==> src/rtl/io_writeback_arbiter_pkg.sv <==
// Shared types and helpers for the IO writeback arbiter and the command-side dispatcher.
package io_arb_pkg;

  localparam int DEF_DESTREGBITS  = 4;
  localparam int DEF_DATABITWIDTH = 16;

  typedef struct packed {
    logic                        reg_flag;
    logic                        mem_flag;
    logic [DEF_DESTREGBITS-1:0]  dest_reg;
    logic [DEF_DATABITWIDTH-1:0] data;
  } io_resp_t;

  // Port index reached by stepping 'step' places above 'last', wrapping at n.
  function automatic int next_rr_index(input int last, input int step, input int n);
    return (last + step) % n;
  endfunction

endpackage

==> src/rtl/io_writeback_arbiter_if.sv <==
// Bundle of the per-module IOIn response channels and the CPU writeback channel.
interface io_writeback_arbiter_if #(
  parameter int NUMPORTS     = 4,
  parameter int DATABITWIDTH = 16,
  parameter int DESTREGBITS  = 4
);

  logic [NUMPORTS-1:0]              IOIn_REQ;
  logic [NUMPORTS-1:0]              IOIn_ACK;
  logic [NUMPORTS-1:0]              IOIn_RegResponseFlag;
  logic [NUMPORTS-1:0]              IOIn_MemResponseFlag;
  logic [NUMPORTS*DESTREGBITS-1:0]  IOIn_DestReg;
  logic [NUMPORTS*DATABITWIDTH-1:0] IOIn_Data;

  logic                    WritebackREQ;
  logic                    WritebackACK;
  logic                    WritebackRegFlag;
  logic                    WritebackMemFlag;
  logic [DESTREGBITS-1:0]  WritebackDestReg;
  logic [DATABITWIDTH-1:0] WritebackDataOut;

  // Arbiter side.
  modport slave (
    input  IOIn_REQ, IOIn_RegResponseFlag, IOIn_MemResponseFlag, IOIn_DestReg, IOIn_Data,
    output IOIn_ACK,
    output WritebackREQ, WritebackRegFlag, WritebackMemFlag, WritebackDestReg, WritebackDataOut,
    input  WritebackACK
  );

  // IO modules plus CPU side.
  modport master (
    output IOIn_REQ, IOIn_RegResponseFlag, IOIn_MemResponseFlag, IOIn_DestReg, IOIn_Data,
    input  IOIn_ACK,
    input  WritebackREQ, WritebackRegFlag, WritebackMemFlag, WritebackDestReg, WritebackDataOut,
    output WritebackACK
  );

endinterface

==> src/rtl/io_writeback_arbiter_rr_grant_picker.sv <==
// Combinational round-robin picker: first eligible port strictly above last_grant, wrapping.
module rr_grant_picker
  import io_arb_pkg::*;
#(
  parameter int NUMPORTS = 4,
  parameter int IW       = 2
) (
  input  logic [NUMPORTS-1:0] eligible,
  input  logic [IW-1:0]       last_grant,
  output logic [NUMPORTS-1:0] grant,
  output logic [IW-1:0]       grant_index,
  output logic                any_grant
);

  logic [IW-1:0] cand;

  // Walk from the farthest candidate to the nearest so the nearest eligible one wins.
  always_comb begin
    grant       = '0;
    grant_index = '0;
    any_grant   = 1'b0;
    cand        = '0;
    for (int k = NUMPORTS; k >= 1; k--) begin
      cand = IW'(next_rr_index(int'(last_grant), k, NUMPORTS));
      if (eligible[cand]) begin
        grant       = '0;
        grant[cand] = 1'b1;
        grant_index = cand;
        any_grant   = 1'b1;
      end
    end
  end

endmodule

==> src/rtl/io_writeback_arbiter.sv <==
// Round-robin merge of NUMPORTS IO response channels into one registered CPU writeback stage.
module io_writeback_arbiter
  import io_arb_pkg::*;
#(
  parameter int NUMPORTS     = 4,
  parameter int DATABITWIDTH = DEF_DATABITWIDTH,
  parameter int DESTREGBITS  = DEF_DESTREGBITS
) (
  input  logic                  clk,
  input  logic                  async_rst_n,
  input  logic                  clk_en,
  input  logic [NUMPORTS-1:0]   PortEnable,
  io_writeback_arbiter_if.slave io,
  output logic                  DropPulse
);

  localparam int IW = $clog2(NUMPORTS);

  typedef struct packed {
    logic                    reg_flag;
    logic                    mem_flag;
    logic [DESTREGBITS-1:0]  dest_reg;
    logic [DATABITWIDTH-1:0] data;
  } resp_t;

  resp_t               port_resp [NUMPORTS];
  resp_t               sel_resp;
  logic [NUMPORTS-1:0] eligible;
  logic [NUMPORTS-1:0] grant;
  logic [IW-1:0]       grant_index;
  logic                any_grant;
  logic                accept;
  logic                has_resp;

  resp_t         resp_reg,       resp_next;
  logic          out_valid_reg,  out_valid_next;
  logic          drop_reg,       drop_next;
  logic [IW-1:0] last_grant_reg, last_grant_next;

  for (genvar gi = 0; gi < NUMPORTS; gi++) begin : g_unpack
    assign port_resp[gi] = {io.IOIn_RegResponseFlag[gi],
                            io.IOIn_MemResponseFlag[gi],
                            io.IOIn_DestReg[gi*DESTREGBITS +: DESTREGBITS],
                            io.IOIn_Data[gi*DATABITWIDTH +: DATABITWIDTH]};
  end

  assign eligible = io.IOIn_REQ & PortEnable;

  rr_grant_picker #(
    .NUMPORTS (NUMPORTS),
    .IW       (IW)
  ) u_picker (
    .eligible    (eligible),
    .last_grant  (last_grant_reg),
    .grant       (grant),
    .grant_index (grant_index),
    .any_grant   (any_grant)
  );

  // The stage can take a new entry when empty or when the CPU drains it this cycle.
  assign accept   = clk_en & (~out_valid_reg | io.WritebackACK);
  assign sel_resp = port_resp[grant_index];
  assign has_resp = sel_resp.reg_flag | sel_resp.mem_flag;

  // Gated by reset so no source sees an ACK while the block is held in reset.
  assign io.IOIn_ACK = (accept & async_rst_n) ? grant : '0;

  always_comb begin
    resp_next       = resp_reg;
    out_valid_next  = out_valid_reg;
    drop_next       = drop_reg;
    last_grant_next = last_grant_reg;
    if (accept) begin
      if (any_grant) begin
        last_grant_next = grant_index;
        if (has_resp) begin
          resp_next      = sel_resp;
          out_valid_next = 1'b1;
          drop_next      = 1'b0;
        end else begin
          // Posted write: consumed without occupying the writeback stage.
          out_valid_next = 1'b0;
          drop_next      = 1'b1;
        end
      end else begin
        out_valid_next = 1'b0;
        drop_next      = 1'b0;
      end
    end else if (clk_en) begin
      drop_next = 1'b0;
    end
  end

  always_ff @(posedge clk or negedge async_rst_n) begin
    if (!async_rst_n) begin
      resp_reg       <= '0;
      out_valid_reg  <= 1'b0;
      drop_reg       <= 1'b0;
      last_grant_reg <= IW'(NUMPORTS - 1);
    end else begin
      resp_reg       <= resp_next;
      out_valid_reg  <= out_valid_next;
      drop_reg       <= drop_next;
      last_grant_reg <= last_grant_next;
    end
  end

  assign io.WritebackREQ     = out_valid_reg;
  assign io.WritebackRegFlag = resp_reg.reg_flag;
  assign io.WritebackMemFlag = resp_reg.mem_flag;
  assign io.WritebackDestReg = resp_reg.dest_reg;
  assign io.WritebackDataOut = resp_reg.data;
  assign DropPulse           = drop_reg;

endmodule

==> src/flat_wrapper.sv <==
// flat-port wrapper written by rule: the top's interface ports become plain ports
module io_writeback_arbiter_flat import io_arb_pkg::*;
#(
  parameter int NUMPORTS     = 4,
  parameter int DATABITWIDTH = DEF_DATABITWIDTH,
  parameter int DESTREGBITS  = DEF_DESTREGBITS
)
  (clk, async_rst_n, clk_en, PortEnable, DropPulse, io_IOIn_REQ, io_IOIn_RegResponseFlag, io_IOIn_MemResponseFlag, io_IOIn_DestReg, io_IOIn_Data, io_IOIn_ACK, io_WritebackREQ, io_WritebackRegFlag, io_WritebackMemFlag, io_WritebackDestReg, io_WritebackDataOut, io_WritebackACK);
  io_writeback_arbiter_if #(.NUMPORTS(NUMPORTS), .DATABITWIDTH(DATABITWIDTH), .DESTREGBITS(DESTREGBITS)) io_i ();
  input  logic clk;
  input  logic async_rst_n;
  input  logic clk_en;
  input  logic [NUMPORTS-1:0] PortEnable;
  output logic DropPulse;
  input wire logic [$bits(io_i.IOIn_REQ)-1:0] io_IOIn_REQ;
  input wire logic [$bits(io_i.IOIn_RegResponseFlag)-1:0] io_IOIn_RegResponseFlag;
  input wire logic [$bits(io_i.IOIn_MemResponseFlag)-1:0] io_IOIn_MemResponseFlag;
  input wire logic [$bits(io_i.IOIn_DestReg)-1:0] io_IOIn_DestReg;
  input wire logic [$bits(io_i.IOIn_Data)-1:0] io_IOIn_Data;
  output wire logic [$bits(io_i.IOIn_ACK)-1:0] io_IOIn_ACK;
  output wire logic [$bits(io_i.WritebackREQ)-1:0] io_WritebackREQ;
  output wire logic [$bits(io_i.WritebackRegFlag)-1:0] io_WritebackRegFlag;
  output wire logic [$bits(io_i.WritebackMemFlag)-1:0] io_WritebackMemFlag;
  output wire logic [$bits(io_i.WritebackDestReg)-1:0] io_WritebackDestReg;
  output wire logic [$bits(io_i.WritebackDataOut)-1:0] io_WritebackDataOut;
  input wire logic [$bits(io_i.WritebackACK)-1:0] io_WritebackACK;
  assign io_i.IOIn_REQ = io_IOIn_REQ;
  assign io_i.IOIn_RegResponseFlag = io_IOIn_RegResponseFlag;
  assign io_i.IOIn_MemResponseFlag = io_IOIn_MemResponseFlag;
  assign io_i.IOIn_DestReg = io_IOIn_DestReg;
  assign io_i.IOIn_Data = io_IOIn_Data;
  assign io_IOIn_ACK = io_i.IOIn_ACK;
  assign io_WritebackREQ = io_i.WritebackREQ;
  assign io_WritebackRegFlag = io_i.WritebackRegFlag;
  assign io_WritebackMemFlag = io_i.WritebackMemFlag;
  assign io_WritebackDestReg = io_i.WritebackDestReg;
  assign io_WritebackDataOut = io_i.WritebackDataOut;
  assign io_i.WritebackACK = io_WritebackACK;
  io_writeback_arbiter #(.NUMPORTS(NUMPORTS), .DATABITWIDTH(DATABITWIDTH), .DESTREGBITS(DESTREGBITS)) u_core (.clk(clk), .async_rst_n(async_rst_n), .clk_en(clk_en), .PortEnable(PortEnable), .io(io_i), .DropPulse(DropPulse));
endmodule
==> config.mk <==
export PLATFORM = asap7
export DESIGN_NAME = io_writeback_arbiter_flat
export DESIGN_NICKNAME = d
export VERILOG_FILES = /design/src/rtl/io_writeback_arbiter_pkg.sv /design/src/rtl/io_writeback_arbiter_if.sv /design/src/rtl/io_writeback_arbiter_rr_grant_picker.sv /design/src/rtl/io_writeback_arbiter.sv /design/src/flat_wrapper.sv
export SDC_FILE = /design/constraint.sdc
export NUM_CORES = 1
export LEC_CHECK = 0
export ABC_AREA = 1
export ABC_CLOCK_PERIOD_IN_PS = 1015
export BUFFER_PORTS_ARGS = -buffer_cell BUFx3_ASAP7_75t_R
export CAP_MARGIN = 15
export CORE_MARGIN = 0.75
export CORE_UTILIZATION = 47
export CORNER = TC
export CTS_BUF_LIST = BUFx2_ASAP7_75t_R BUFx4_ASAP7_75t_R BUFx8_ASAP7_75t_R
export CTS_CLUSTER_SIZE = 25
export DETAILED_ROUTE_END_ITERATION = 10
export PLACE_DENSITY = 0.83
export RECOVER_POWER = 50
export SETUP_SLACK_MARGIN = 50.0
export SYNTH_ARGS = -nofsm -noshare
export SYNTH_HDL_FRONTEND = slang
export SYNTH_SLANG_ARGS = --single-unit
==> constraint.sdc <==
# times in ps, capacitances in fF
create_clock -name clk -period 1015 [get_ports clk]
set_input_delay 152.25 -clock clk [delete_from_list [all_inputs] [get_ports clk]]
set_output_delay 152.25 -clock clk [all_outputs]
set_load 1 [all_outputs]
-- Word-level counts from Yosys, hierarchy flattened
Cells that the tools add are included.
- flip-flop bits (word level): 26
- input port bits: 100
- output and inout port bits: 28
- logic and storage cells: 72
- add/sub/neg operators: 4
- magnitude comparators: 9
- muxes and demuxes: 38
- bitwise gates (word level): 7
- reductions and logical operators: 7
- operators by type and width (kind ; count):
    $bmux W22 S2 ; 1
    $mux W22 ; 2
    $mux W4 ; 5
    $mux W1 ; 18
    $lt A2 B3 Y1 const B ; 4
    $bmux W1 S2 ; 4
    $demux W1 S2 ; 4
    $ge A2 B1 Y1 const B ; 4
    $mux W2 ; 4
    $add A2 B1 Y2 const B ; 2
    $add A2 B2 Y2 const B ; 2
    $and A4 B4 Y4 ; 1
    $logic_and A1 B1 Y1 ; 4
    $ge A3 B3 Y1 const B ; 1
    $not A2 Y3 ; 1
    $reduce_and A3 Y1 ; 1
    $and A1 B1 Y1 ; 2
    $or A1 B1 Y1 ; 2
    $reduce_and A2 Y1 ; 1
    $reduce_bool A2 Y1 ; 1
    $not A1 Y1 ; 1

-- Longest topological paths before layout
Gate-level depths: netlist of the first run.
- word-level depth: 15
- mapped depth: 16
- mapped depth without buffers: 14

-- Cells and area by module
A second synthesis of the first run with hierarchy kept.
- cell total of the unflattened synthesis: 362
- area total of the unflattened synthesis: 44.556 um2
- by module, submodules not included (module ; times used ; cells an instance ; area each (um2) ; seq. area each (um2)):
    io_writeback_arbiter ; 1 ; 292 ; 37.223 ; 9.856
    rr_grant_picker ; 1 ; 70 ; 7.334 ; 0.000

-- Worst setup path before layout of the first run
No wires, ideal clock.
- path type: input to output
- from: in io_IOIn_REQ[2]
- to: out io_IOIn_ACK[3]
- arrival: 308.5 ps
- required time: 862.8 ps
- setup slack: 554.3 ps
- stages: 8
- path buffers: 0
- cell sequence: NAND2x1 > NAND2x1 > NAND2x1 > OA21x2 > OR3x1 > OA21x2 > OR3x1 > AOI21x1
- cells in the longest elaborated chain, start to end: 8
- elaborated cells between the ends (all ways): 14
- those cells by class: mux (13); bitwise (1)
- ends and longest elaborated chain (item ; RTL line ; source):
    from (decl) ; flat_wrapper.sv:15 ; input wire logic [$bits(io_i.IOIn_REQ)-1:0] io_IOIn_REQ;
    $and A4 B4 Y4 * ; io_writeback_arbiter.sv:47 ; assign eligible = io.IOIn_REQ & PortEnable;
    $bmux W1 S2 ; io_writeback_arbiter_rr_grant_picker.sv:25 ; if (eligible[cand]) begin
    $mux W1 (implied by the code) ; io_writeback_arbiter_rr_grant_picker.sv:25 ;
    $mux W4 (3 in series) ; io_writeback_arbiter_rr_grant_picker.sv:25 ;
    $mux W4 * ; io_writeback_arbiter_rr_grant_picker.sv:25 ;
    $mux W4 * ; io_writeback_arbiter.sv:66 ; assign io.IOIn_ACK = (accept & async_rst_n) ? grant : '0;
    to (decl) ; flat_wrapper.sv:20 ; output wire logic [$bits(io_i.IOIn_ACK)-1:0] io_IOIn_ACK;
Every way passes the cells marked *; elsewhere a longest branch is shown, timed or not. The select of a mux whose other input is x is not followed.

-- Worst setup path in the final report of the first run
- from: reg u_core.last_grant_reg[0]
- to: reg u_core.resp_reg, in the netlist u_core.io.WritebackDestReg[2]
- cells in the longest elaborated chain, start to end: 13
- elaborated cells between the ends (all ways): 26
- those cells by class: add/sub (4); mux (19); bitwise (2); reduce/logical (1)
- ends and longest elaborated chain (item ; RTL line ; source):
    from (decl) ; io_writeback_arbiter.sv:38 ; logic [IW-1:0] last_grant_reg, last_grant_next;
    from (signal assigned) ; io_writeback_arbiter.sv:99 ; last_grant_reg <= IW'(NUMPORTS - 1);
    from (signal assigned) ; io_writeback_arbiter.sv:104 ; last_grant_reg <= last_grant_next;
    $add A2 B1 Y2 ; io_writeback_arbiter_pkg.sv:16 ; return (last + step) % n;
    $bmux W1 S2 ; io_writeback_arbiter_rr_grant_picker.sv:25 ;
    $mux W1 (implied by the code) ; io_writeback_arbiter_rr_grant_picker.sv:25 ;
    $mux W2 (4 in series) ; io_writeback_arbiter_rr_grant_picker.sv:25 ;
    $not A2 Y3 (implied by the code) ; io_writeback_arbiter.sv:62 ; assign sel_resp = port_resp[grant_index];
    $bmux W22 S2 ; io_writeback_arbiter.sv:62 ;
    $mux W22 (implied by the code) (2 in series) ; io_writeback_arbiter.sv:62 ;
    $or A1 B1 Y1 ; io_writeback_arbiter.sv:63 ; assign has_resp = sel_resp.reg_flag | sel_resp.mem_flag;
    $reduce_and A3 Y1 (no source line) ; - ;
    to (signal assigned) ; io_writeback_arbiter.sv:101 ; resp_reg <= resp_next;
    to (decl) ; io_writeback_arbiter.sv:35 ; resp_t resp_reg, resp_next;
Parallel ways exist; a longest one is shown, timed or not. The select of a mux whose other input is x is not followed.
A chain may end at the register's enable or synchronous reset.

==> metrics, run 1 <==
status=finished, final reports clean; Clock Root Buffer=BUFx2; residual DRC count=0; Worst-Skew Late Latency=50 ps; DRT iter0 DRCs=70; Worst setup SP type=flip-flop; RSZ-0062 raised after global routing=no; worst min path class=flip-flop to flip-flop; synth warn=1; Hold Fails Final Rpt=0; Placed Cells=about 600; first-pass GRT wire length=between 1500 and 2000 um; grt peak-use layer=M2; Overflow after GRT=0; number of diodes=0; commonest non-fill, non-tap cell in the layout=NAND2x1; Critical Path RT=1064 ps; post-route clock period utilization=0.720; total CTS buffers=3; M3 GRT Util=0.183; M4 Use GR=0.0339; Nets=648; CTS clock-pin slew for the worst setup and hold paths=42 ps; GRT Total Usage=0.0937; vias in the first global route=roughly 3800; area added between synthesis and finish=26.7%; DR vias/cell=6.26; die height=11.4 um; DRT Pass-1 Iters=2; Avg Inst Size Synth=approximately 0.11 um2; Util after Layout=0.605; most frequent cells in the layout=122 x NAND2x1, 114 x BUFx3, 61 x OAI21x1, 43 x INVx1, 30 x AOI21x1; crit path buf inv count=2; Syn Inst Count=410; total clock sinks=26; worst path arrival time=779 ps; Post-Route WL=974 um; post-CTS setup buffer count=0; Post-Syn Area=around 46 um2; core area=between 90 and 100 um2; post-synthesis sequential area ratio=0.216; worst-path cell chain=INVx4, NAND2x1, NOR2x1, NOR2x1, NAND2x2, AOI21x1, NAND2x1, NAND2x2, INVx2, NAND2x1, AO21x1, NAND2x1, NAND2x1, NAND2x1; detailed placement HPWL=829 um; crit path max fanout=42; I/O Pins=128; largest net degree at the start of global routing=46; hold slack final=59.3 ps; CP max stage cell=DFFASRHQNx1; die width=about 11 um; Worst path most repeated cell=NAND2x1; vias=3867; Synth cell types=25; largest stage delay on the critical path=157 ps; CTS tree=built; FP Rows=36; htree depth=1; global routing usage on M2=0.216; Non-Filler Instances=a little over 600; DR WL/cell=1.58 um; Crit Path Class=flip-flop to flip-flop; fmax=about 1400 MHz; max reg flops=16; worst rel slew slack=0.288; port buffer count=127; setup violators final=0; die footprint=129 um2; post-CTS sizing=0; final worst path period need=731 ps; GPL Wtd Cong=around 0.54; Final ANT Viol Nets=0; Max Cap Viol=0; clk buf depth=2; Setup crit end kind=flip-flop; # hold bufs at CTS=0; Starting Density=0.478; flops & latches, synth=26; CP delay by family, top=simple AND/OR/NAND/NOR gates; proportion of layout cells with a drive suffix above 1=0.315; Worst Skew=3.84 ps; worst slew pin tran=228 ps; Slew Viols, Final=0; setup TNS=0 ps
==> cells in the mapped netlist <==
cell type | n | area (um2)
NOR2x1 | 26 | 2.27
BUFx6f | 3 | 0.437
DFFASRHQNx1 | 26 | 9.86
TIEHIx1 | 1 | 0.0437
BUFx2 | 10 | 0.729
INVx2 | 2 | 0.117
BUFx12f | 3 | 0.787
OAI21x1 | 61 | 7.12
AND2x2 | 1 | 0.0875
NAND2x2 | 4 | 0.583
INVx4 | 1 | 0.0875
NAND2x1 | 122 | 10.7
XOR2x2 | 1 | 0.160
XNOR2x2 | 1 | 0.160
BUFx3 | 6 | 0.525
AOI22x1 | 1 | 0.146
OR3x1 | 7 | 0.612
AO21x1 | 28 | 2.45
OA21x2 | 26 | 2.65
INVx3 | 1 | 0.0729
INVx1 | 43 | 1.88
AO22x1 | 2 | 0.262
AND3x1 | 2 | 0.175
AOI21x1 | 30 | 3.50
OA211x2 | 2 | 0.233
==> worst reg2reg max path: stages, from the launching register on <==
cell and delay (ps):
DFFASRHQNx1 157, INVx4 55, NAND2x1 38, NOR2x1 22, NOR2x1 23, NAND2x2 17, AOI21x1 31, NAND2x1 36
NAND2x2 89, INVx2 145, NAND2x1 50, AO21x1 25, NAND2x1 13, NAND2x1 19, NAND2x1 12
==> final cells by class <==
type                       count  area (um2)
tie                           26        1.14
sequential                    26        9.86
tap                           72        2.10
fill                         556        37.7
timing repair buffer         130        11.3
clock buffer                   3       0.219
inverter                      47        2.16
multi-input combinational    314        31.1
==> routing by layer <==
layer / share of wire / wire length (um) / up-vias
M1: - / - / 1570
M7: 0 / 0 / -
M3: 0.46 / 449 / 257
M4: 0.12 / 116 / 57
M2: 0.37 / 365 / 1981
M5: 0.043 / 42 / 2
M6: 0 / 0 / 0
==> kinds of logic (layout without fill, tap and decap cells) <==
family	Yosys count	after routing	synth area share
AND/OR/NAND/NOR	162	162	0.316
AO/OA/AOI/OAI	150	150	0.359
flip-flops	26	26	0.216
XOR/XNOR	2	2	0.00703
buffers and inverters	69	180	0.102
other	1	26	0.000959
==> final timing paths <==
check	startpoint	to	slack, ps	depth (start not counted)
setup / recovery	u_core.last_grant_reg[0]	u_core.io.WritebackDestReg[2]	284	14
hold / removal	u_core.io.WritebackMemFlag	u_core.io.WritebackMemFlag	59	1
setup reg to reg	u_core.last_grant_reg[0]	u_core.io.WritebackDestReg[2]	284	14
hold reg to reg	u_core.io.WritebackMemFlag	u_core.io.WritebackMemFlag	59	1
max in group asynchronous	async_rst_n	u_core.last_grant_reg[1]	836	1
min in group asynchronous	async_rst_n	u_core.io.WritebackDestReg[2]	112	1
==> through the flow <==
step,area (um2),setup slack (ps)
floorplan,46.7,554
global placement,57.6,317
detailed placement,57.8,305
CTS,58.0,299
global route,57.8,258
finish,57.8,284
Power of run 1 is not shown: default switching activity piles up to over one toggle a cycle in this logic, so the estimate is an artifact.
==> inputs of run 2 (changes only) <==
Settings changed: ABC_CLOCK_PERIOD_IN_PS 1015 to 750.
Clock period 1015 ps to 750 ps, I/O delays scaled along.
==> metrics, run 2 (same netlist as run 1, synthesis figures left out) <==
Overflow after GRT=0; vias=slightly below 4000; RSZ-0062 raised after global routing=no; FP Rows=36; pre-CTS setup slack=202 ps; status=finished, final reports clean; most frequent cells in the layout=122 x NAND2x1, 116 x BUFx3, 61 x OAI21x1, 43 x INVx1, 30 x AOI21x1; worst path arrival time=590 ps; DR WL/cell=approximately 1.6 um; Slew Viols, Final=0; DR vias/cell=between 6 and 7; I/O Pins=roughly 130; Worst path most repeated cell=NAND2x1; Util after Layout=0.607; die width=about 11 um; area added between synthesis and finish=27.2%; proportion of layout cells with a drive suffix above 1=0.319; GPL Wtd Cong=0.544; worst-path cell chain=BUFx3, XOR2x2, OAI21x1, NAND2x2, AOI21x1, NAND2x1, NAND2x2, INVx2, NAND2x1, AO21x1, NAND2x1, NAND2x1, NAND2x1; vias in the first global route=3821; worst slew pin tran=~210 ps; Clock Root Buffer=BUFx2; post-route clock period utilization=0.744; Worst-Skew Late Latency=a little over 50 ps; fmax=1790 MHz; Worst setup SP type=flip-flop; post-CTS setup buffer count=0; Starting Density=0.478; GRT Total Usage=0.0950; number of diodes=0; clk buf depth=2; Nets=650; Crit Path Class=flip-flop to flip-flop; first-pass GRT wire length=between 1500 and 2000 um; Setup crit end kind=flip-flop; crit path max fanout=40; total CTS buffers=3; worst setup margin=192 ps; Post-Route WL=977 um; worst min path class=flip-flop to flip-flop; Hold Fails Final Rpt=0; detailed placement HPWL=834 um; # hold bufs at CTS=0; htree depth=1; Max Cap Viol=0; die footprint=129 um2; Final ANT Viol Nets=0; DRT iter0 DRCs=80; setup violators final=0; CP max stage cell=DFFASRHQNx1; die height=11.4 um; port buffer count=127; Critical Path RT=782 ps; largest net degree at the start of global routing=between 40 and 50; CTS tree=built; total clock sinks=26; final worst path period need=between 500 and 600 ps; max reg flops=16; setup TNS=0 ps; post-CTS sizing=0; residual DRC count=0; CTS clock-pin slew for the worst setup and hold paths=roughly 44 ps; Worst Skew=5.66 ps; worst rel slew slack=0.343; largest stage delay on the critical path=101 ps; core area=approximately 96 um2; DRT Pass-1 Iters=4; CP delay by family, top=simple AND/OR/NAND/NOR gates; crit path buf inv count=2; commonest non-fill, non-tap cell in the layout=NAND2x1
==> run 2: path summary, 6_finish.rpt <==
check	start	to	slack, ps	cells past startpoint
worst max register to register	u_core.last_grant_reg[0]	u_core.io.WritebackDestReg[1]	192	13
max in group asynchronous	async_rst_n	u_core.last_grant_reg[0]	612	1
worst min register to register	u_core.io.WritebackMemFlag	u_core.io.WritebackMemFlag	55	1
worst max-delay path	u_core.last_grant_reg[0]	u_core.io.WritebackDestReg[1]	192	13
min in group asynchronous	async_rst_n	u_core.io.WritebackDestReg[2]	71	1
worst min-delay path	u_core.io.WritebackMemFlag	u_core.io.WritebackMemFlag	55	1
==> run 2: per-layer routing <==
layer | global-route usage | wire length, um | up-vias
M7 | 0 | 0 | -
M6 | 0 | 0 | 0
M5 | 0.0232 | 39 | 0
M4 | 0.0412 | 135 | 63
M3 | 0.188 | 458 | 282
M2 | 0.211 | 343 | 1937
M1 | - | - | 1575
==> run 2: final cells by class <==
| class | count | area [um2] |
|---|---|---|
| inverters | 47 | 2.16 |
| clock buffers | 3 | 0.219 |
| clock inverters | 1 | 0.0729 |
| well taps | 72 | 2.10 |
| flip-flops and latches | 26 | 9.86 |
| fillers | 548 | 37.5 |
| repair buffers | 132 | 11.4 |
| tie cells | 26 | 1.14 |
| multi-input cells | 314 | 31.1 |
==> run 2: per-stage QoR <==
step	cell area, um2	instances	hold WS, ps
4_1_cts	58.2	621	56.1
2_1_floorplan	46.7	435	54.9
3_5_place_dp	57.9	617	58.4
5_1_grt	58.0	621	59.4
3_3_place_gp	57.8	616	58.6
6_report	58.0	621	55.0
Power of run 2 is left out for the same reason.
==> inputs of run 3 (changes only) <==
Settings changed: ABC_CLOCK_PERIOD_IN_PS 750 to 525.
Clock period 750 ps to 525 ps, I/O delays scaled along.
==> metrics, run 3 (same netlist as run 1, synthesis figures left out) <==
final worst path period need=457 ps; worst rel slew slack=0.584; clk buf depth=2; RSZ-0062 raised after global routing=no; core area=95.5 um2; Placed Cells=622; DR vias/cell=roughly 6.4; Setup crit end kind=flip-flop; Slew Viols, Final=0; CTS clock-pin slew for the worst setup and hold paths=46 ps; max reg flops=16; FP Rows=36; worst slew pin tran=133 ps; Worst setup SP type=flip-flop; Clock Root Buffer=BUFx2; DR WL/cell=roughly 1.6 um; setup violators final=0; total CTS buffers=3; GPL Wtd Cong=0.531; Nets=661; setup TNS=0 ps; htree depth=1; GRT Total Usage=0.0971; Max Cap Viol=0; Post-Route WL=roughly 1000 um; Worst Skew=3.07 ps; first-pass GRT wire length=1680 um; CTS tree=built; worst reg2reg path depth=15; die height=11.4 um; crit path max fanout=21; I/O Pins=128; R2R Setup Slk=slightly below 70 ps; residual DRC count=0; worst path arrival time=492 ps; die width=~11 um; detailed placement HPWL=~860 um; most frequent cells in the layout=124 x BUFx3, 121 x NAND2x1, 61 x OAI21x1, 43 x INVx1, 30 x AOI21x1; post-route clock period utilization=0.871; Starting Density=0.478; commonest non-fill, non-tap cell in the layout=BUFx3; Top Metal Used=M5; Crit Path Class=flip-flop to flip-flop; proportion of layout cells with a drive suffix above 1=0.334; die footprint=129 um2; DR WL M3=487 um; vias=around 4000; DRT M2 WL=359 um; Worst-Skew Late Latency=49 ps; Non-Filler Instances=632; vias in the first global route=3909; total clock sinks=26; port buffer count=127; Hold Fails Final Rpt=0; Overflow after GRT=0; fmax=2190 MHz; area added between synthesis and finish=30.0%; number of diodes=0; DRT iter0 DRCs=47; worst min path class=input port to asynchronous set/reset pin; Critical Path RT=560 ps; DRT Pass-1 Iters=4; wire length on M4=137 um; largest net degree at the start of global routing=between 40 and 50; Final ANT Viol Nets=0; status=finished, final reports clean
## run 3: path summary, 6_finish.rpt
check,to,from
min in group clk,u_core.DropPulse,clk_en
setup reg to reg,u_core.io.WritebackDestReg[0],u_core.last_grant_reg[0]
max in group asynchronous,u_core.last_grant_reg[0],async_rst_n
hold reg to reg,u_core.io.WritebackMemFlag,u_core.io.WritebackMemFlag
setup / recovery,u_core.io.WritebackDestReg[0],u_core.last_grant_reg[0]
hold / removal,u_core.io.WritebackDestReg[1],async_rst_n
## run 3: worst max-delay path: stages, from the launching register on
cell and delay [ps]:
DFFASRHQNx1 68, BUFx6f 27, BUFx3 22, AOI21x1 17, INVx1 17, NAND2x1 22
INVx1 17, AO22x1 30, AOI21x1 43, INVx3 29, AOI21x1 20, NOR2x1 22
AOI21x1 14, BUFx3 44, NAND2x1 21, NAND2x1 14
## run 3: timing repair
action	in CTS	in global routing
gates resized for setup	1	4
hold buffers	0	0
pin swaps	0	1
setup buffers	4	2
setup endpoints to repair	20	20
## run 3: final cells by class
cell class / instances / area [um2]
tie: 26 / 1.14
multi-input combinational: 314 / 31.1
fill: 583 / 36.2
timing repair buffer: 143 / 12.5
clock buffer: 4 / 0.394
inverter: 47 / 2.17
sequential: 26 / 9.86
tap: 72 / 2.10
## run 3: per-stage QoR
step	setup slack, ps	hold WS (ps)	utilization	cell area (um2)
global route	51.6	39.8	0.621	59.3
floorplan	130	52.1	-	46.7
finish	67.8	35.8	0.621	59.3
detailed placement	11.1	58.4	0.612	58.4
CTS	56.6	27.9	0.620	59.3
global placement	31.0	58.9	0.612	58.4
## run 3: routing by layer
metal  GRT usage  up-vias
M3         0.198      295
M5        0.0179        0
M1             -     1597
M4        0.0403       61
M6             0        0
M7             0        -
M2         0.216     2081
Power of run 3 is left out for the same reason.
